===== src/rtl/alu_pipe.sv =====
// Registered, handshaked ALU with saturating arithmetic, Z/V/N flags and an
// optional iterative multiply (build with ALU_PIPE_MUL_EN to enable op 0xA).
// Ports: clk, rst (async, active-high); in_valid/in_ready/in_a/in_b/in_op
// operation input; out_valid/out_ready/out_data/out_err result output;
// flag_z/flag_v/flag_n condition flags; busy while a multiply iterates.
module alu_pipe #(
    parameter int WIDTH = 16,
    parameter int SHW   = $clog2(WIDTH)
) (
    input  logic             clk,
    input  logic             rst,
    input  logic             in_valid,
    output logic             in_ready,
    input  logic [WIDTH-1:0] in_a,
    input  logic [WIDTH-1:0] in_b,
    input  logic [3:0]       in_op,
    output logic             out_valid,
    input  logic             out_ready,
    output logic [WIDTH-1:0] out_data,
    output logic             out_err,
    output logic             flag_z,
    output logic             flag_v,
    output logic             flag_n,
    output logic             busy
);

    localparam logic [WIDTH-1:0] SMAX = {1'b0, {(WIDTH-1){1'b1}}};
    localparam logic [WIDTH-1:0] SMIN = {1'b1, {(WIDTH-1){1'b0}}};

    function automatic logic [WIDTH-1:0] red_sum(input logic [2*WIDTH-1:0] ab);
        logic [WIDTH-1:0] acc;
        logic [7:0]       bt;
        acc = '0;
        for (int i = 0; i < 2*WIDTH/8; i++) begin
            bt  = ab[8*i +: 8];
            acc = acc + {{(WIDTH-8){bt[7]}}, bt};
        end
        return acc;
    endfunction

    function automatic logic [WIDTH-1:0] paddsb(input logic [WIDTH-1:0] a,
                                                input logic [WIDTH-1:0] b);
        logic [WIDTH-1:0] r;
        logic [3:0]       na;
        logic [3:0]       nb;
        logic [4:0]       s;
        r = '0;
        for (int i = 0; i < WIDTH/4; i++) begin
            na = a[4*i +: 4];
            nb = b[4*i +: 4];
            s  = {na[3], na} + {nb[3], nb};
            // sign bits disagree in the 5-bit sum => 4-bit overflow
            if (s[4] != s[3])
                r[4*i +: 4] = s[4] ? 4'h8 : 4'h7;
            else
                r[4*i +: 4] = s[3:0];
        end
        return r;
    endfunction

    logic             out_valid_q, out_valid_d;
    logic [WIDTH-1:0] out_data_q, out_data_d;
    logic             out_err_q, out_err_d;
    logic             z_q, z_d, v_q, v_d, n_q, n_d;

    logic [WIDTH-1:0] res;
    logic             res_err, res_legal, res_vn, res_v, is_mul;
    logic [WIDTH-1:0] sum, dif;
    logic [SHW-1:0]   sh;
    logic [2*WIDTH-1:0] rot;
    logic             ovf_add, ovf_sub;

    logic             idle, mul_done, accept;
    logic [WIDTH-1:0] mul_res;

    assign sum     = in_a + in_b;
    assign dif     = in_a - in_b;
    assign sh      = in_b[SHW-1:0];
    assign rot     = {in_a, in_a} >> sh;
    assign ovf_add = (in_a[WIDTH-1] == in_b[WIDTH-1]) &&
                     (sum[WIDTH-1] != in_a[WIDTH-1]);
    assign ovf_sub = (in_a[WIDTH-1] != in_b[WIDTH-1]) &&
                     (dif[WIDTH-1] != in_a[WIDTH-1]);

    always_comb begin
        res       = '0;
        res_err   = 1'b0;
        res_legal = 1'b1;
        res_vn    = 1'b0;
        res_v     = 1'b0;
        is_mul    = 1'b0;
        case (in_op)
            4'h0: begin
                res_vn = 1'b1;
                res_v  = ovf_add;
                res    = ovf_add ? (in_a[WIDTH-1] ? SMIN : SMAX) : sum;
                res_err = ovf_add;
            end
            4'h1: begin
                res_vn = 1'b1;
                res_v  = ovf_sub;
                res    = ovf_sub ? (in_a[WIDTH-1] ? SMIN : SMAX) : dif;
                res_err = ovf_sub;
            end
            4'h2: res = in_a ^ in_b;
            4'h3: res = red_sum({in_b, in_a});
            4'h4: res = in_a << sh;
            4'h5: res = $signed(in_a) >>> sh;
            4'h6: res = rot[WIDTH-1:0];
            4'h7: res = paddsb(in_a, in_b);
            4'h8: res = {in_a[WIDTH-1:8], in_b[7:0]};
            4'h9: res = {in_b[7:0], in_a[WIDTH-9:0]};
`ifdef ALU_PIPE_MUL_EN
            4'hA: is_mul = 1'b1;
`endif
            default: begin
                res_legal = 1'b0;
                res_err   = 1'b1;
            end
        endcase
    end

`ifdef ALU_PIPE_MUL_EN
    typedef enum logic {S_IDLE, S_MUL} state_t;

    state_t           state_q, state_d;
    logic [WIDTH-1:0] mcand_q, mcand_d;
    logic [WIDTH-1:0] mplier_q, mplier_d;
    logic [WIDTH-1:0] acc_q, acc_d;
    logic [SHW-1:0]   cnt_q, cnt_d;

    assign idle     = (state_q == S_IDLE);
    assign busy     = (state_q == S_MUL);
    assign mul_done = busy && (cnt_q == SHW'(WIDTH-1));
    assign mul_res  = acc_q + (mplier_q[0] ? mcand_q : '0);

    always_comb begin
        state_d  = state_q;
        mcand_d  = mcand_q;
        mplier_d = mplier_q;
        acc_d    = acc_q;
        cnt_d    = cnt_q;
        case (state_q)
            S_IDLE: begin
                if (accept && is_mul) begin
                    state_d  = S_MUL;
                    mcand_d  = in_a;
                    mplier_d = in_b;
                    acc_d    = '0;
                    cnt_d    = '0;
                end
            end
            S_MUL: begin
                acc_d    = mul_res;
                mcand_d  = mcand_q << 1;
                mplier_d = mplier_q >> 1;
                cnt_d    = cnt_q + 1'b1;
                if (mul_done)
                    state_d = S_IDLE;
            end
            default: state_d = S_IDLE;
        endcase
    end

    always_ff @(posedge clk or posedge rst) begin
        if (rst) begin
            state_q  <= S_IDLE;
            mcand_q  <= '0;
            mplier_q <= '0;
            acc_q    <= '0;
            cnt_q    <= '0;
        end else begin
            state_q  <= state_d;
            mcand_q  <= mcand_d;
            mplier_q <= mplier_d;
            acc_q    <= acc_d;
            cnt_q    <= cnt_d;
        end
    end
`else
    assign idle     = 1'b1;
    assign busy     = 1'b0;
    assign mul_done = 1'b0;
    assign mul_res  = '0;
`endif

    assign in_ready = idle && (!out_valid_q || out_ready);
    assign accept   = in_valid && in_ready;

    always_comb begin
        out_valid_d = out_valid_q;
        out_data_d  = out_data_q;
        out_err_d   = out_err_q;
        z_d         = z_q;
        v_d         = v_q;
        n_d         = n_q;
        if (accept && !is_mul) begin
            out_valid_d = 1'b1;
            out_data_d  = res;
            out_err_d   = res_err;
            if (res_legal)
                z_d = (res == '0);
            if (res_vn) begin
                v_d = res_v;
                n_d = res[WIDTH-1];
            end
        end else if (mul_done) begin
            // output register is free here: IDLE only accepted the MUL
            // once the previous result had been taken
            out_valid_d = 1'b1;
            out_data_d  = mul_res;
            out_err_d   = 1'b0;
            z_d         = (mul_res == '0);
        end else if (out_ready) begin
            out_valid_d = 1'b0;
        end
    end

    always_ff @(posedge clk or posedge rst) begin
        if (rst) begin
            out_valid_q <= 1'b0;
            out_data_q  <= '0;
            out_err_q   <= 1'b0;
            z_q         <= 1'b0;
            v_q         <= 1'b0;
            n_q         <= 1'b0;
        end else begin
            out_valid_q <= out_valid_d;
            out_data_q  <= out_data_d;
            out_err_q   <= out_err_d;
            z_q         <= z_d;
            v_q         <= v_d;
            n_q         <= n_d;
        end
    end

    assign out_valid = out_valid_q;
    assign out_data  = out_data_q;
    assign out_err   = out_err_q;
    assign flag_z    = z_q;
    assign flag_v    = v_q;
    assign flag_n    = n_q;

endmodule


===== config.mk =====
export PLATFORM = asap7
export DESIGN_NAME = alu_pipe
export DESIGN_NICKNAME = d
export VERILOG_FILES = /design/src/rtl/alu_pipe.sv
export SDC_FILE = /design/constraint.sdc
export NUM_CORES = 1
export LEC_CHECK = 0
export BUFFER_PORTS_ARGS = -buffer_cell BUFx4_ASAP7_75t_R
export CAP_MARGIN = 30
export CORE_ASPECT_RATIO = 1.4
export CORE_MARGIN = 2
export CORE_UTILIZATION = 63
export CORNER = BC
export CTS_CLUSTER_SIZE = 25
export DETAILED_ROUTE_END_ITERATION = 7
export PLACE_DENSITY = 0.85
export SLEW_MARGIN = 20
export SYNTH_ARGS = -nofsm -noshare
export SYNTH_HDL_FRONTEND = slang
export SYNTH_SLANG_ARGS = --single-unit

===== constraint.sdc =====
# times in ps, capacitances in fF
create_clock -name clk -period 710 [get_ports clk]
set_input_delay 106.5 -clock clk [delete_from_list [all_inputs] [get_ports clk]]
set_output_delay 106.5 -clock clk [all_outputs]
set_load 5 [all_outputs]

After elaboration in Yosys (flattened, before gate mapping)
Cells that the tools add are included.
- memories kept: 0
- memory bits (writable): 0
- ROM bits: 0
- register bits after elaboration: 21
- bits in latches: 0
- bits of input ports: 40
- output and inout bits: 23
- div/mod/pow operators: 0
- add/sub/neg operators: 9
- muxes and demuxes: 22
- equal/unequal tests: 17
- multipliers: 0
- bitwise operators: 1
- reductions and logical operators: 13
- magnitude comparators: 0
- shifts and indexed selects: 3
- operators by type and width (operator ; number):
    $pmux W16 S10 ; 1
    $mux W16 ; 4
    $mux W4 ; 8
    $shr A32 B4 Y16 ; 1
    $add A4 B4 Y5 ; 4
    $add A16 B16 Y16 ; 1
    $eq A4 B3 Y1 const B ; 4
    $logic_not A16 Y1 ; 1
    $shl A16 B4 Y16 ; 1
    $sshr A16 B4 Y16 ; 1
    $sub A16 B16 Y16 ; 1
    $xor A16 B16 Y16 ; 1
    $add A10 B8 Y11 ; 1
    $add A9 B8 Y10 ; 1
    $reduce_or A10 Y1 ; 1
    $add A8 B8 Y9 ; 1
    $eq A4 B2 Y1 const B ; 2
    $eq A4 B4 Y1 const B ; 2
    $reduce_or A8 Y1 ; 1
    $mux W1 ; 7
    $ne A1 B1 Y1 ; 7
    $eq A4 B1 Y1 const B ; 1
    $logic_not A4 Y1 ; 1
    $reduce_and A2 Y1 ; 2
    other kinds (8) ; 10

Depth between registers and ports, before layout
Gate-level depths: netlist of run 1.
- word-level depth: 8
- mapped depth: 18
- depth with buffers taken out: 15

Worst setup path before layout of run 1
No wires, ideal clock.
- kind: input to register
- from: input in_b[2]
- to: register z_q (netlist: flag_z)
- arrival: 583.5 ps
- path slack: 111.8 ps
- stages on the path: 18
- path buffers: 3
- setup time: 14.7 ps
- cells stage by stage: BUFx2 INVx1 BUFx2 BUFx2 FAx1 FAx1 INVx1 FAx1 MAJx2 AO21x1 OA211x2 OA221x2 NOR3x1 AND4x2 AND4x1 AND5x1 AND4x1 AO31x2
- longest elaborated chain between the ends: 8
- elaborated cells on any way between the ends: 22
- RTL lines (item ; RTL line ; source):
    from (decl) ; 15 ; input logic [WIDTH-1:0] in_b,
    branches (longest 4 deep; another with $add A10 B8 Y11) ; - ;
    $pmux W16 S10 (*) ; 92 ; case (in_op)
    $logic_not A16 Y1 (*) ; 202 ; z_d = (res == '0);
    $mux W1 (*) ; 201 ; if (res_legal)
    $mux W1 (*) ; 197 ; if (accept && !is_mul) begin
    to (signal assigned) ; 231 ; z_q <= z_d;
    to (decl) ; 64 ; logic z_q, z_d, v_q, v_d, n_q, n_d;
Mark *: on every way between the ends. The select of a mux whose other input is x is not followed.
A chain may end at the register's enable or synchronous reset.

Worst setup path in the final report of run 1
Ends and elaborated chain as after synthesis.

==> metrics.txt, run 1 <==
Synth-to-Final Area Change 4.56%; Worst R2R Start out_valid$_DFFE_PP0P_; Data arrival, critical path 599 ps; setup fix buffers added after clock tree synthesis 0; global-route wire length before repair 4.85 mm; total power per unit cell area 3820 mW/mm^2; area of the die 291 sq um; number of buffers created by CTS 3; most used flip-flop cell after synthesis DFFASRHQNx1; height of the die 19.4 um; register-to-register path setup slack 497 ps; CTS tree built; average wire per cell in the routed design 3.10 um; hold buffer count at cts 0; worst slew margin relative to its limit 49.1%; most used standard cells in the synthesized netlist 93 x AO21x1, 84 x INVx1, 75 x NAND2x1; violation count after the first detailed-routing iteration 320; most frequent cell after synthesis AO21x1; synthesized flop and latch total 21; starting utilization of the core area 64.6%; via count 10100; final count of hold timing violations 0; latest clock arrival within the worst-skew pair 39 ps; horizontal die dimension 15.0 um; hold path depth 1; Remaining Overflow, GRT 0; total leakage power 74.9 nW; number of antenna diodes 0; Post-Synthesis Cells 959; end of the worst hold path out_err$_DFFE_PP0P_; endpoint of the lowest-slack register-to-register path flag_z$_DFFE_PP0P_; worst hold margin 38.7 ps; pin count of the biggest net entering global routing 66; top area cells in the synthesized netlist AO21x1 7.6%, DFFASRHQNx1 7.5%, OA211x2 7.3%, OA21x2 6.3%, XNOR2x2 6.2%; critical path class input port to flop; largest fanout on the critical path 49; Post-synth ARST share 100%; number of DRC violations after detailed routing 0; top cell type's share of synthesized area 7.63%; core area 165 sq um; Seq/Total Area, Yosys 7.47%; Pins Over Slew Limit 0; max frequency 1.74 GHz; total of warnings raised by yosys 1; required time of the worst setup path 736 ps; period utilization 80.7%; Clk pin slew, worst setup/hold paths 16 ps; placed wire-length estimate 2.70 mm; worst-case clock skew 1.20 ps; Final setup violation count 0; net count of the finished layout 1038; Worst Max-Slew Pin Slew 163 ps; share of final-layout standard cells stronger than drive strength 1 41.5%; TNS Setup 0 ps; via count of the first global-routing pass 8605; status completed; RSZ-0062 raised after global routing false; maximum vdd ir drop 2800 uV; wire length on M3 1.75 mm; number of library cell types mapped by synthesis 54; DRT antenna net count 0; worst min path class flop to flop; floorplan row count 56; number of H-tree levels 1; DR vias/cell 9.31; post-synthesis cell type with the largest combined area AO21x1; CTS max path bufs 2; average cell area after synthesis 0.111 sq um; cells resized by post-CTS repair 0; max cap viols 0; synthesized cell area 107 sq um; M4 WL 456 um; TritonCTS sink count 21; root buffer selected by CTS BUFx4; R2R depth 6; final total power 0.426 mW; wl on M2 860 um; crit path launch type input port; final critical delay including setup and external delays 573 ps; number of I/O pins 63; Initial DRT Pass Iterations 4; Routed WL 3.36 mm; global placer's final weighted congestion 0.698; beginning of the worst hold path out_err$_DFFE_PP0P_; Buffers on Ports 61; CP endpoint kind flop; overall global routing resource usage 13.0%
## state kept, by name, indices dropped and copies added, names as in the netlist
| signal | cells |
|---|---|
| out_data | 16 |
| flag_n | 1 |
| flag_v | 1 |
| flag_z | 1 |
| out_err | 1 |
| out_valid | 1 |
## worst max path at each step
stage | start | endpoint | slack [ps] | cells past startpoint
after floorplan | in_b[2] | flag_z$_DFFE_PP0P_ | 112 | 18
after global routing | in_b[2] | flag_z$_DFFE_PP0P_ | 140 | 16
after CTS | in_b[2] | flag_z$_DFFE_PP0P_ | 161 | 16
after detailed placement | in_b[2] | flag_z$_DFFE_PP0P_ | 120 | 16
final | in_b[2] | flag_z$_DFFE_PP0P_ | 137 | 16
after global placement | in_b[2] | flag_z$_DFFE_PP0P_ | 132 | 16
## cells in the final DEF (no fill, tap or decap), types with 4 or more instances in the layout
cell and count:
OR3x1 65, AOI22x1 7, BUFx4 64, NOR2x1 19
FAx1 25, OA22x2 4, OA31x2 6, AO31x2 8
MAJx2 19, AND2x2 51, XOR2x2 18, NAND3x1 4
XNOR2x2 41, AO222x2 6, AOI21x1 12, AO32x1 11
AO211x2 6, OAI22x1 5, AO21x1 93, OAI21x1 10
OR2x2 25, OA21x2 66, OR5x1 4, AO22x1 13
AOI221x1 4, NAND2x1 75, AND3x1 24, AO221x1 12
OR4x1 19, TIEHIx1 21, INVx1 84, AND4x1 26
OA211x2 67, DFFASRHQNx1 21, AND4x2 4, AND5x1 9
## critical path, stage by stage
cell,delay (ps)
BUFx4,32
INVx1,29
FAx1,50
FAx1,64
INVx1,21
FAx1,25
MAJx2,25
AO21x1,18
OA211x2,30
OA221x2,29
NOR3x1,16
AND4x2,29
AND4x1,26
AND5x1,31
AND4x1,24
AO31x2,16
## per-stage QoR
stage	utilization, %	std cells	setup slack [ps]	instance area (sq um)
detailed placement	67.3	1080	120	111
CTS	67.6	1084	161	111
global route	67.6	1084	140	111
floorplan	-	979	112	107
global placement	67.3	1080	132	111
finish	67.6	1084	137	111
## logic make-up (layout without fill, tap and decap cells)
kind of cell             after synthesis  in the layout  share of synthesized area (%)
AO/OA/AOI/OAI                        337            337                           37.6
XOR/XNOR                              59             59                           8.88
adder cells (fa/ha/maj)               44             44                           7.13
buffers and inverters                160            153                           9.33
flip-flops                            21             21                           7.47
other                                  2             22                         0.0821
AND/OR/NAND/NOR                      336            336                           29.6
## where the power goes
group | internal (mW) | switching, mW | leakage [nW] | total, mW
logic | 0.169 | 0.179 | 72.1 | 0.347
registers | 0.0499 | 0.00371 | 2.49 | 0.0536
clock network | 0.0120 | 0.0131 | 0.272 | 0.0251
## layer usage
metal  up-vias  global-route usage (%)  part of all wire (%)
M1        3462                       -                     -
M2        5330                    24.4                    26
M3        1080                    29.0                    52
M4         206                    2.59                    14
M5           9                    6.65                   8.3
M6           5                   0.105                  0.30
M7           -                   0.249                  0.18
## area by class of cell
class                           instances  area (sq um)
Clock buffer                            4         0.379
Fill cell                             959          53.5
Inverter                               85          3.79
Multi-Input combinational cell        776          88.6
Sequential cell                        21          7.96
Tap cell                              112          3.27
Tie cell                               22         0.962
Timing Repair Buffer                   64          6.49
Power figures use the tool's default switching activity.
==> inputs of run 2 (changes only) <==
--- a/config.mk
+++ b/config.mk
@@ -5,6 +5,7 @@
 export SDC_FILE = /design/constraint.sdc
 export NUM_CORES = 1
 export LEC_CHECK = 0
+export ABC_AREA = 1
 export BUFFER_PORTS_ARGS = -buffer_cell BUFx4_ASAP7_75t_R
 export CAP_MARGIN = 30
 export CORE_ASPECT_RATIO = 1.4
@@ -13,7 +14,7 @@
 export CORNER = BC
 export CTS_CLUSTER_SIZE = 25
 export DETAILED_ROUTE_END_ITERATION = 7
-export PLACE_DENSITY = 0.85
+export PLACE_DENSITY = 0.84
 export SLEW_MARGIN = 20
 export SYNTH_ARGS = -nofsm -noshare
 export SYNTH_HDL_FRONTEND = slang
==> constraint.sdc (replaced) <==
# times in ps, capacitances in fF
create_clock -name clk -period 600 [get_ports clk]
set_input_delay 90 -clock clk [delete_from_list [all_inputs] [get_ports clk]]
set_output_delay 90 -clock clk [all_outputs]
set_load 5 [all_outputs]
==> run 2 against run 1 <==
  * Via count is essentially flat
  * Global-route usage down 0.80 points
  * Setup slack worse by 1.3 ps
  * Clock-buffer cell count unchanged
  * Final cell count up 22%
  * Critical endpoint unchanged
  * Combinational power up 23%
  * Register-to-register slack lost 120 ps
  * Worst hold slack better by 0.48 ps
==> metrics.txt, run 2 <==
status completed (unchanged); RSZ-0062 raised after global routing false (unchanged); Post-synth ARST share 100% (unchanged); Routed WL 3.30 mm (was 3.36 mm); CTS max path bufs 2 (unchanged); starting utilization of the core area 64.6% (about the same); max frequency 2.15 GHz; DR vias/cell 7.66 (was 9.31); setup fix buffers added after clock tree synthesis 0 (unchanged); number of antenna diodes 0 (unchanged); worst-case clock skew 1.41 ps (was 1.20 ps); global-route wire length before repair 4.97 mm (was 4.85 mm); placed wire-length estimate 2.85 mm (was 2.70 mm); Data arrival, critical path 490 ps (was 599 ps); beginning of the worst hold path out_data[11]$_DFFE_PP0P_ (was out_err$_DFFE_PP0P_); largest fanout on the critical path 10 (was 49); synthesized cell area 122 sq um (was 107 sq um); CP endpoint kind flop (unchanged); number of I/O pins 63 (unchanged); most used standard cells in the synthesized netlist 183 x NAND2x1, 161 x NOR2x1, 148 x INVx1 (was 93 x AO21x1, 84 x INVx1, 75 x NAND2x1); core area 189 sq um (was 165 sq um); root buffer selected by CTS BUFx4 (unchanged); Synth-to-Final Area Change 5.42% (was 4.56%); maximum vdd ir drop 1570 uV (was 2800 uV); total leakage power 78.7 nW (was 74.9 nW); register-to-register path setup slack 382 ps (was 497 ps); utilization after layout 68.1% (was 67.6%); most used flip-flop cell after synthesis DFFASRHQNx1 (unchanged); number of H-tree levels 1 (unchanged); total power per unit cell area 4020 mW/mm^2 (was 3820 mW/mm^2); final count of hold timing violations 0 (unchanged); crit path launch type input port (unchanged); top area cells in the synthesized netlist NAND2x1 13%, AOI21x1 13%, NOR2x1 12%, OAI21x1 11%, DFFASRHQNx1 6.5% (was AO21x1 7.6%, DFFASRHQNx1 7.5%, OA211x2 7.3%, OA21x2 6.3%, XNOR2x2 6.2%); area of the die 323 sq um (was 291 sq um); Worst R2R Start out_valid$_DFFE_PP0P_ (unchanged); hold path depth 1 (unchanged); Initial DRT Pass Iterations 4 (unchanged); TNS Setup 0 ps (unchanged); Seq/Total Area, Yosys 6.52% (was 7.47%); average cell area after synthesis 0.105 sq um (was 0.111 sq um); floorplan row count 60 (was 56); number of cells in the finished layout apart from fillers 1319 (was 1084); Final setup violation count 0 (unchanged); violation count after the first detailed-routing iteration 216 (was 320); net count of the finished layout 1265 (was 1038); number of flip-flops under the largest register name 16 (unchanged); number of DRC violations after detailed routing 0 (unchanged); global placer's final weighted congestion 0.668 (was 0.698); Clk pin slew, worst setup/hold paths 17 ps (was 16 ps); Post-Synthesis Cells 1161 (was 959); top cell type's share of synthesized area 13.1% (was 7.63%); share of final-layout standard cells stronger than drive strength 1 18.4% (was 41.5%); worst min path class flop to flop (unchanged); Remaining Overflow, GRT 0 (unchanged); via count of the first global-routing pass 9274 (was 8605); final critical delay including setup and external delays 465 ps; Buffers on Ports 61 (unchanged); height of the die 20.5 um (was 19.4 um); CTS tree built (unchanged); critical path class input port to flop (unchanged); period utilization 77.4%; required time of the worst setup path 626 ps (was 736 ps); latest clock arrival within the worst-skew pair 39 ps (about the same); horizontal die dimension 15.8 um (was 15.0 um); total of warnings raised by yosys 1 (unchanged); overall global routing resource usage 12.2% (was 13.0%); Sequential cell area 7.96 sq um (unchanged); hold buffer count at cts 0 (unchanged); Pins Over Slew Limit 0 (unchanged); Worst Max-Slew Pin Slew 185 ps (was 163 ps); pin count of the biggest net entering global routing 46 (was 66); worst slew margin relative to its limit 42.0% (was 49.1%); most used cells in the layout excluding fill and tap cells 183 x NAND2x1, 161 x NOR2x1, 148 x INVx1, 134 x AOI21x1, 119 x OAI21x1 (was 93 x AO21x1, 84 x INVx1, 75 x NAND2x1, 67 x OA211x2, 66 x OA21x2); most frequent cell after synthesis NAND2x1 (was AO21x1); endpoint of the lowest-slack register-to-register path out_data[11]$_DFFE_PP0P_ (was flag_z$_DFFE_PP0P_); R2R depth 6 (unchanged); layout filler cell count 1064 (was 959); TritonCTS sink count 21 (unchanged); average wire per cell in the routed design 2.50 um (was 3.10 um); via count 10100 (about the same); number of library cell types mapped by synthesis 42 (was 54); max cap viols 0 (unchanged); DRT antenna net count 0 (unchanged); most common library cell in the layout ignoring fill and taps NAND2x1 (was AO21x1); area of the multi-input gates 102 sq um (was 88.6 sq um); post-synthesis cell type with the largest combined area NAND2x1 (was AO21x1); cells resized by post-CTS repair 0 (unchanged); launching element of the worst setup path in_a[2] (was in_b[2]); number of buffers created by CTS 3 (unchanged); synthesized flop and latch total 21 (unchanged); end of the worst hold path out_data[11]$_DFFE_PP0P_ (was out_err$_DFFE_PP0P_); number of placed cells counting well taps 1315 (was 1080)
run 2: changes by cell type after synthesis, moves of 23 or more:
cell     previous run  this run
NOR2x1             19       161
AOI21x1            12       134
OAI21x1            10       119
NAND2x1            75       183
OA211x2            67         0
INVx1              84       148
OR3x1              65         2
OA21x2             66        26
BUFx2              62        27
NAND3x1             4        34
XNOR2x2            41        15
AND4x1             26         1
AND2x2             51        27
XOR2x2             18        41
run 2: cell families after synthesis:
kind of cell	synth area share, %
AO/OA/AOI/OAI	35.2
XOR/XNOR	7.35
adder cells (fa/ha/maj)	4.61
buffers and inverters	9.76
flip-flops	6.52
other	0.0716
AND/OR/NAND/NOR	36.5
run 2: worst max-delay path by stage:
stage / slack [ps] / end / cells past startpoint
after global routing: 124 / flag_z$_DFFE_PP0P_ / 18
after floorplan: 88 / flag_z$_DFFE_PP0P_ / 20
final: 135 / flag_z$_DFFE_PP0P_ / 18
after detailed placement: 100 / flag_z$_DFFE_PP0P_ / 18
after global placement: 108 / flag_z$_DFFE_PP0P_ / 18
after CTS: 142 / flag_z$_DFFE_PP0P_ / 18
run 2: layout make-up:
class | count | share of cell area [%]
clock buffer | 4 | 0.294
inverter | 157 | 5.47
multi-input combinational | 928 | 79.3
sequential | 21 | 6.18
tap | 120 | 2.72
tie | 22 | 0.747
timing repair buffer | 67 | 5.24
run 2: layer usage:
layer | vias up | wire (um) | track usage (%)
M1 | 3756 | - | -
M2 | 5504 | 896 | 22.7
M3 | 705 | 1840 | 29.8
M4 | 127 | 349 | 1.49
M5 | 6 | 199 | 4.20
M6 | 4 | 0 | 0
M7 | - | 12 | 0.408
run 2: power by group:
group	leakage, nW	internal (mW)	switching, mW	total, mW
registers	2.31	0.0534	0.00649	0.0599
clock network	0.272	0.0142	0.0156	0.0298
logic	76.2	0.164	0.264	0.428
total	78.7	0.231	0.286	0.517
run 2: worst max-delay path, stage by stage:
cell and delay (ps):
BUFx4 24, INVx1 26, FAx1 48, FAx1 61, INVx1 25, FAx1 19, INVx1 13, NAND2x1 12
AOI21x1 16, AOI21x1 14, NOR2x1 13, NOR2x1 12, OAI21x1 20, INVx1 23, OR4x1 32, NOR2x1 14
NAND3x1 10, OAI21x1 10
run 2: through the flow:
| step | cell area (sq um) | total power, mW | worst slack, ps | hold WS (ps) |
|---|---|---|---|---|
| after global routing | 129 | 0.533 | 124 | 40.4 |
| after detailed placement | 128 | 0.485 | 100 | 38.9 |
| final | 129 | 0.517 | 135 | 39.2 |
| after CTS | 129 | 0.514 | 142 | 39.0 |
| after floorplan | 123 | 0.420 | 88.4 | 36.9 |
| after global placement | 128 | 0.481 | 108 | 37.9 |
==> inputs of run 3 (changes only) <==
==> constraint.sdc (replaced) <==
# times in ps, capacitances in fF
create_clock -name clk -period 465 [get_ports clk]
set_input_delay 69.75 -clock clk [delete_from_list [all_inputs] [get_ports clk]]
set_output_delay 69.75 -clock clk [all_outputs]
set_load 5 [all_outputs]
==> run 3 against run 2 <==
  * Combinational power up 29%
  * Clock power up 72%
  * Final cell count up 0.76%
  * Global-route usage down 0.060 points
  * First-iteration DRC count down 29%
  * Wire length down 0.64%
==> metrics.txt, run 3 (synthesis gave the netlist of run 2 again) <==
via count 10100 (about the same); worst min path class flop to flop (unchanged); Pins Over Slew Limit 0 (unchanged); DRT antenna net count 0 (unchanged); Comb pwr share 81.1% (was 82.7%); standard cell area after detailed placement 129 sq um (was 128 sq um); hold buffer count at cts 0 (unchanged); total power per unit cell area 5240 mW/mm^2 (was 4020 mW/mm^2); height of the die 20.5 um (unchanged); area of the die 323 sq um (unchanged); TNS Setup 0 ps (unchanged); critical path class input port to flop (unchanged); register-to-register path setup slack 249 ps (was 382 ps); Synth-to-Final Area Change 6.39% (was 5.42%); DR vias/cell 7.63 (was 7.66); Final Cell Area 130 sq um (was 129 sq um); number of antenna diodes 0 (unchanged); CP endpoint kind flop (unchanged); latest clock arrival within the worst-skew pair 40 ps (was 39 ps); most common library cell in the layout ignoring fill and taps NAND2x1 (unchanged); wl on M2 879 um (was 896 um); overall global routing resource usage 12.2% (about the same); number of I/O pins 63 (unchanged); total internal power 0.313 mW (was 0.231 mW); max frequency 2.31 GHz; final critical delay including setup and external delays 432 ps; cell with the largest stage delay on the worst path FAx1 (unchanged); setup slack of the critical path after layout 33.0 ps (was 135 ps); fraction of power spent switching nets 54.1% (was 55.3%); worst-case clock skew 1.96 ps (was 1.41 ps); Worst Max-Slew Pin Slew 156 ps (was 185 ps); wire length on M3 1.80 mm (was 1.84 mm); largest fanout on the critical path 4 (was 10); number of H-tree levels 1 (unchanged); Remaining Overflow, GRT 0 (unchanged); number of placed cells counting well taps 1325 (was 1315); largest stage delay on the critical path 64 ps (was 61 ps); setup fix buffers added after clock tree synthesis 0 (unchanged); worst hold margin 38.3 ps (was 39.2 ps); number of cells in the finished layout apart from fillers 1329 (was 1319); crit path launch type input port (unchanged); net count of the finished layout 1275 (was 1265); Clk pin slew, worst setup/hold paths 17 ps (about the same); portion of total power attributed to the clock network 7.5% (was 5.8%); utilization after layout 68.8% (was 68.1%); final total power 0.681 mW (was 0.517 mW); root buffer selected by CTS BUFx4 (unchanged); most used cells in the layout excluding fill and tap cells 183 x NAND2x1, 161 x NOR2x1, 146 x INVx1, 134 x AOI21x1, 119 x OAI21x1 (was 183 x NAND2x1, 161 x NOR2x1, 148 x INVx1, 134 x AOI21x1, 119 x OAI21x1); CTS tree built (unchanged); max cap viols 0 (unchanged); Data arrival, critical path 458 ps (was 490 ps); final count of hold timing violations 0 (unchanged); CTS max path bufs 2 (unchanged); M4 WL 346 um (was 349 um); relative contribution of sequential cells to total power 11.3% (was 11.6%); horizontal die dimension 15.8 um (unchanged); violation count after the first detailed-routing iteration 154 (was 216); worst slew margin relative to its limit 51.2% (was 42.0%); via count of the first global-routing pass 9276 (was 9274); Initial DRT Pass Iterations 4 (unchanged); TritonCTS sink count 21 (unchanged); pin count of the biggest net entering global routing 41 (was 46); floorplan row count 60 (unchanged); average wire per cell in the routed design 2.47 um (was 2.50 um); number of flip-flops under the largest register name 16 (unchanged); status completed (unchanged); Final setup violation count 0 (unchanged); maximum vdd ir drop 1870 uV (was 1570 uV); global placer's final weighted congestion 0.667 (was 0.668); minimum setup slack after placement -3.32 ps (was 100 ps); core area 189 sq um (unchanged); worst path cell trace BUFx4, INVx1, FAx1, FAx1, INVx1, FAx1, INVx1, NAND2x1, AOI21x1, AOI21x1, NOR2x1, NOR2x1, OAI21x1, INVx2, OR4x1, NOR2x1, NAND3x1, OAI21x1 (was BUFx4, INVx1, FAx1, FAx1, INVx1, FAx1, INVx1, NAND2x1, AOI21x1, AOI21x1, NOR2x1, NOR2x1, OAI21x1, INVx1, OR4x1, NOR2x1, NAND3x1, OAI21x1); RSZ-0062 raised after global routing false (unchanged); period utilization 92.9%; number of DRC violations after detailed routing 0 (unchanged); required time of the worst setup path 491 ps (was 626 ps); global-route wire length before repair 4.95 mm (was 4.97 mm); Buffers on Ports 61 (unchanged); total leakage power 79.9 nW (was 78.7 nW); starting utilization of the core area 64.6% (unchanged); Routed WL 3.28 mm (was 3.30 mm); placed wire-length estimate 2.83 mm (was 2.85 mm); share of final-layout standard cells stronger than drive strength 1 19.3% (was 18.4%); power spent charging and discharging nets 0.368 mW (was 0.286 mW); cells resized by post-CTS repair 0 (unchanged); number of buffers created by CTS 3 (unchanged)
==> run 3: changes by cell type in the layout (fill, tap and decap cells not counted) <==
| cell | change |
|---|---|
| BUFx3 | +8 |
| BUFx6f | +2 |
| INVx1 | -2 |
| INVx2 | +2 |
| BUFx12 | +1 |
| BUFx2 | -1 |
==> run 3: final cells by class <==
class	instances	area, sq um
Tap cell	120	3.50
Sequential cell	21	7.96
Inverter	157	7.07
Multi-Input combinational cell	928	102
Clock buffer	4	0.539
Fill cell	1057	59.0
Timing Repair Buffer	77	7.74
Tie cell	22	0.962
==> run 3: power by group through the flow <==
stage | sequential [mW] | clock, mW | combinational, mW
3_5_place_dp | 0.0786 | 0 | 0.549
6_report | 0.0771 | 0.0513 | 0.553
3_3_place_gp | 0.0784 | 0 | 0.544
4_1_cts | 0.0773 | 0.0510 | 0.550
5_1_grt | 0.0778 | 0.0530 | 0.572
2_1_floorplan | 0.0776 | 0 | 0.465
==> run 3: metal layers <==
metal  global-route usage (%)  part of all wire (%)
M5                       5.44                   7.5
M7                     0.0886                 0.061
M6                          0                     0
M2                       22.6                    27
M4                       1.73                    11
M3                       28.6                    55
==> run 3: path summary, 6_finish.rpt <==
kind / start / endpoint / depth (start not counted)
worst max-delay path: in_a[10] / flag_z$_DFFE_PP0P_ / 18
worst min-delay path: out_data[7]$_DFFE_PP0P_ / out_data[7]$_DFFE_PP0P_ / 1
worst max register to register: out_valid$_DFFE_PP0P_ / out_data[11]$_DFFE_PP0P_ / 6
worst min register to register: out_data[7]$_DFFE_PP0P_ / out_data[7]$_DFFE_PP0P_ / 1
max in group asynchronous: rst / out_data[13]$_DFFE_PP0P_ / 2
min in group asynchronous: rst / out_valid$_DFFE_PP0P_ / 2
==> run 3: worst max-delay path: cells and delay by family <==
kind | cells | cell delay [ps]
simple gates | 6 | 91
buf+inv | 5 | 93
compound gates | 4 | 62
fa+ha+maj | 3 | 138
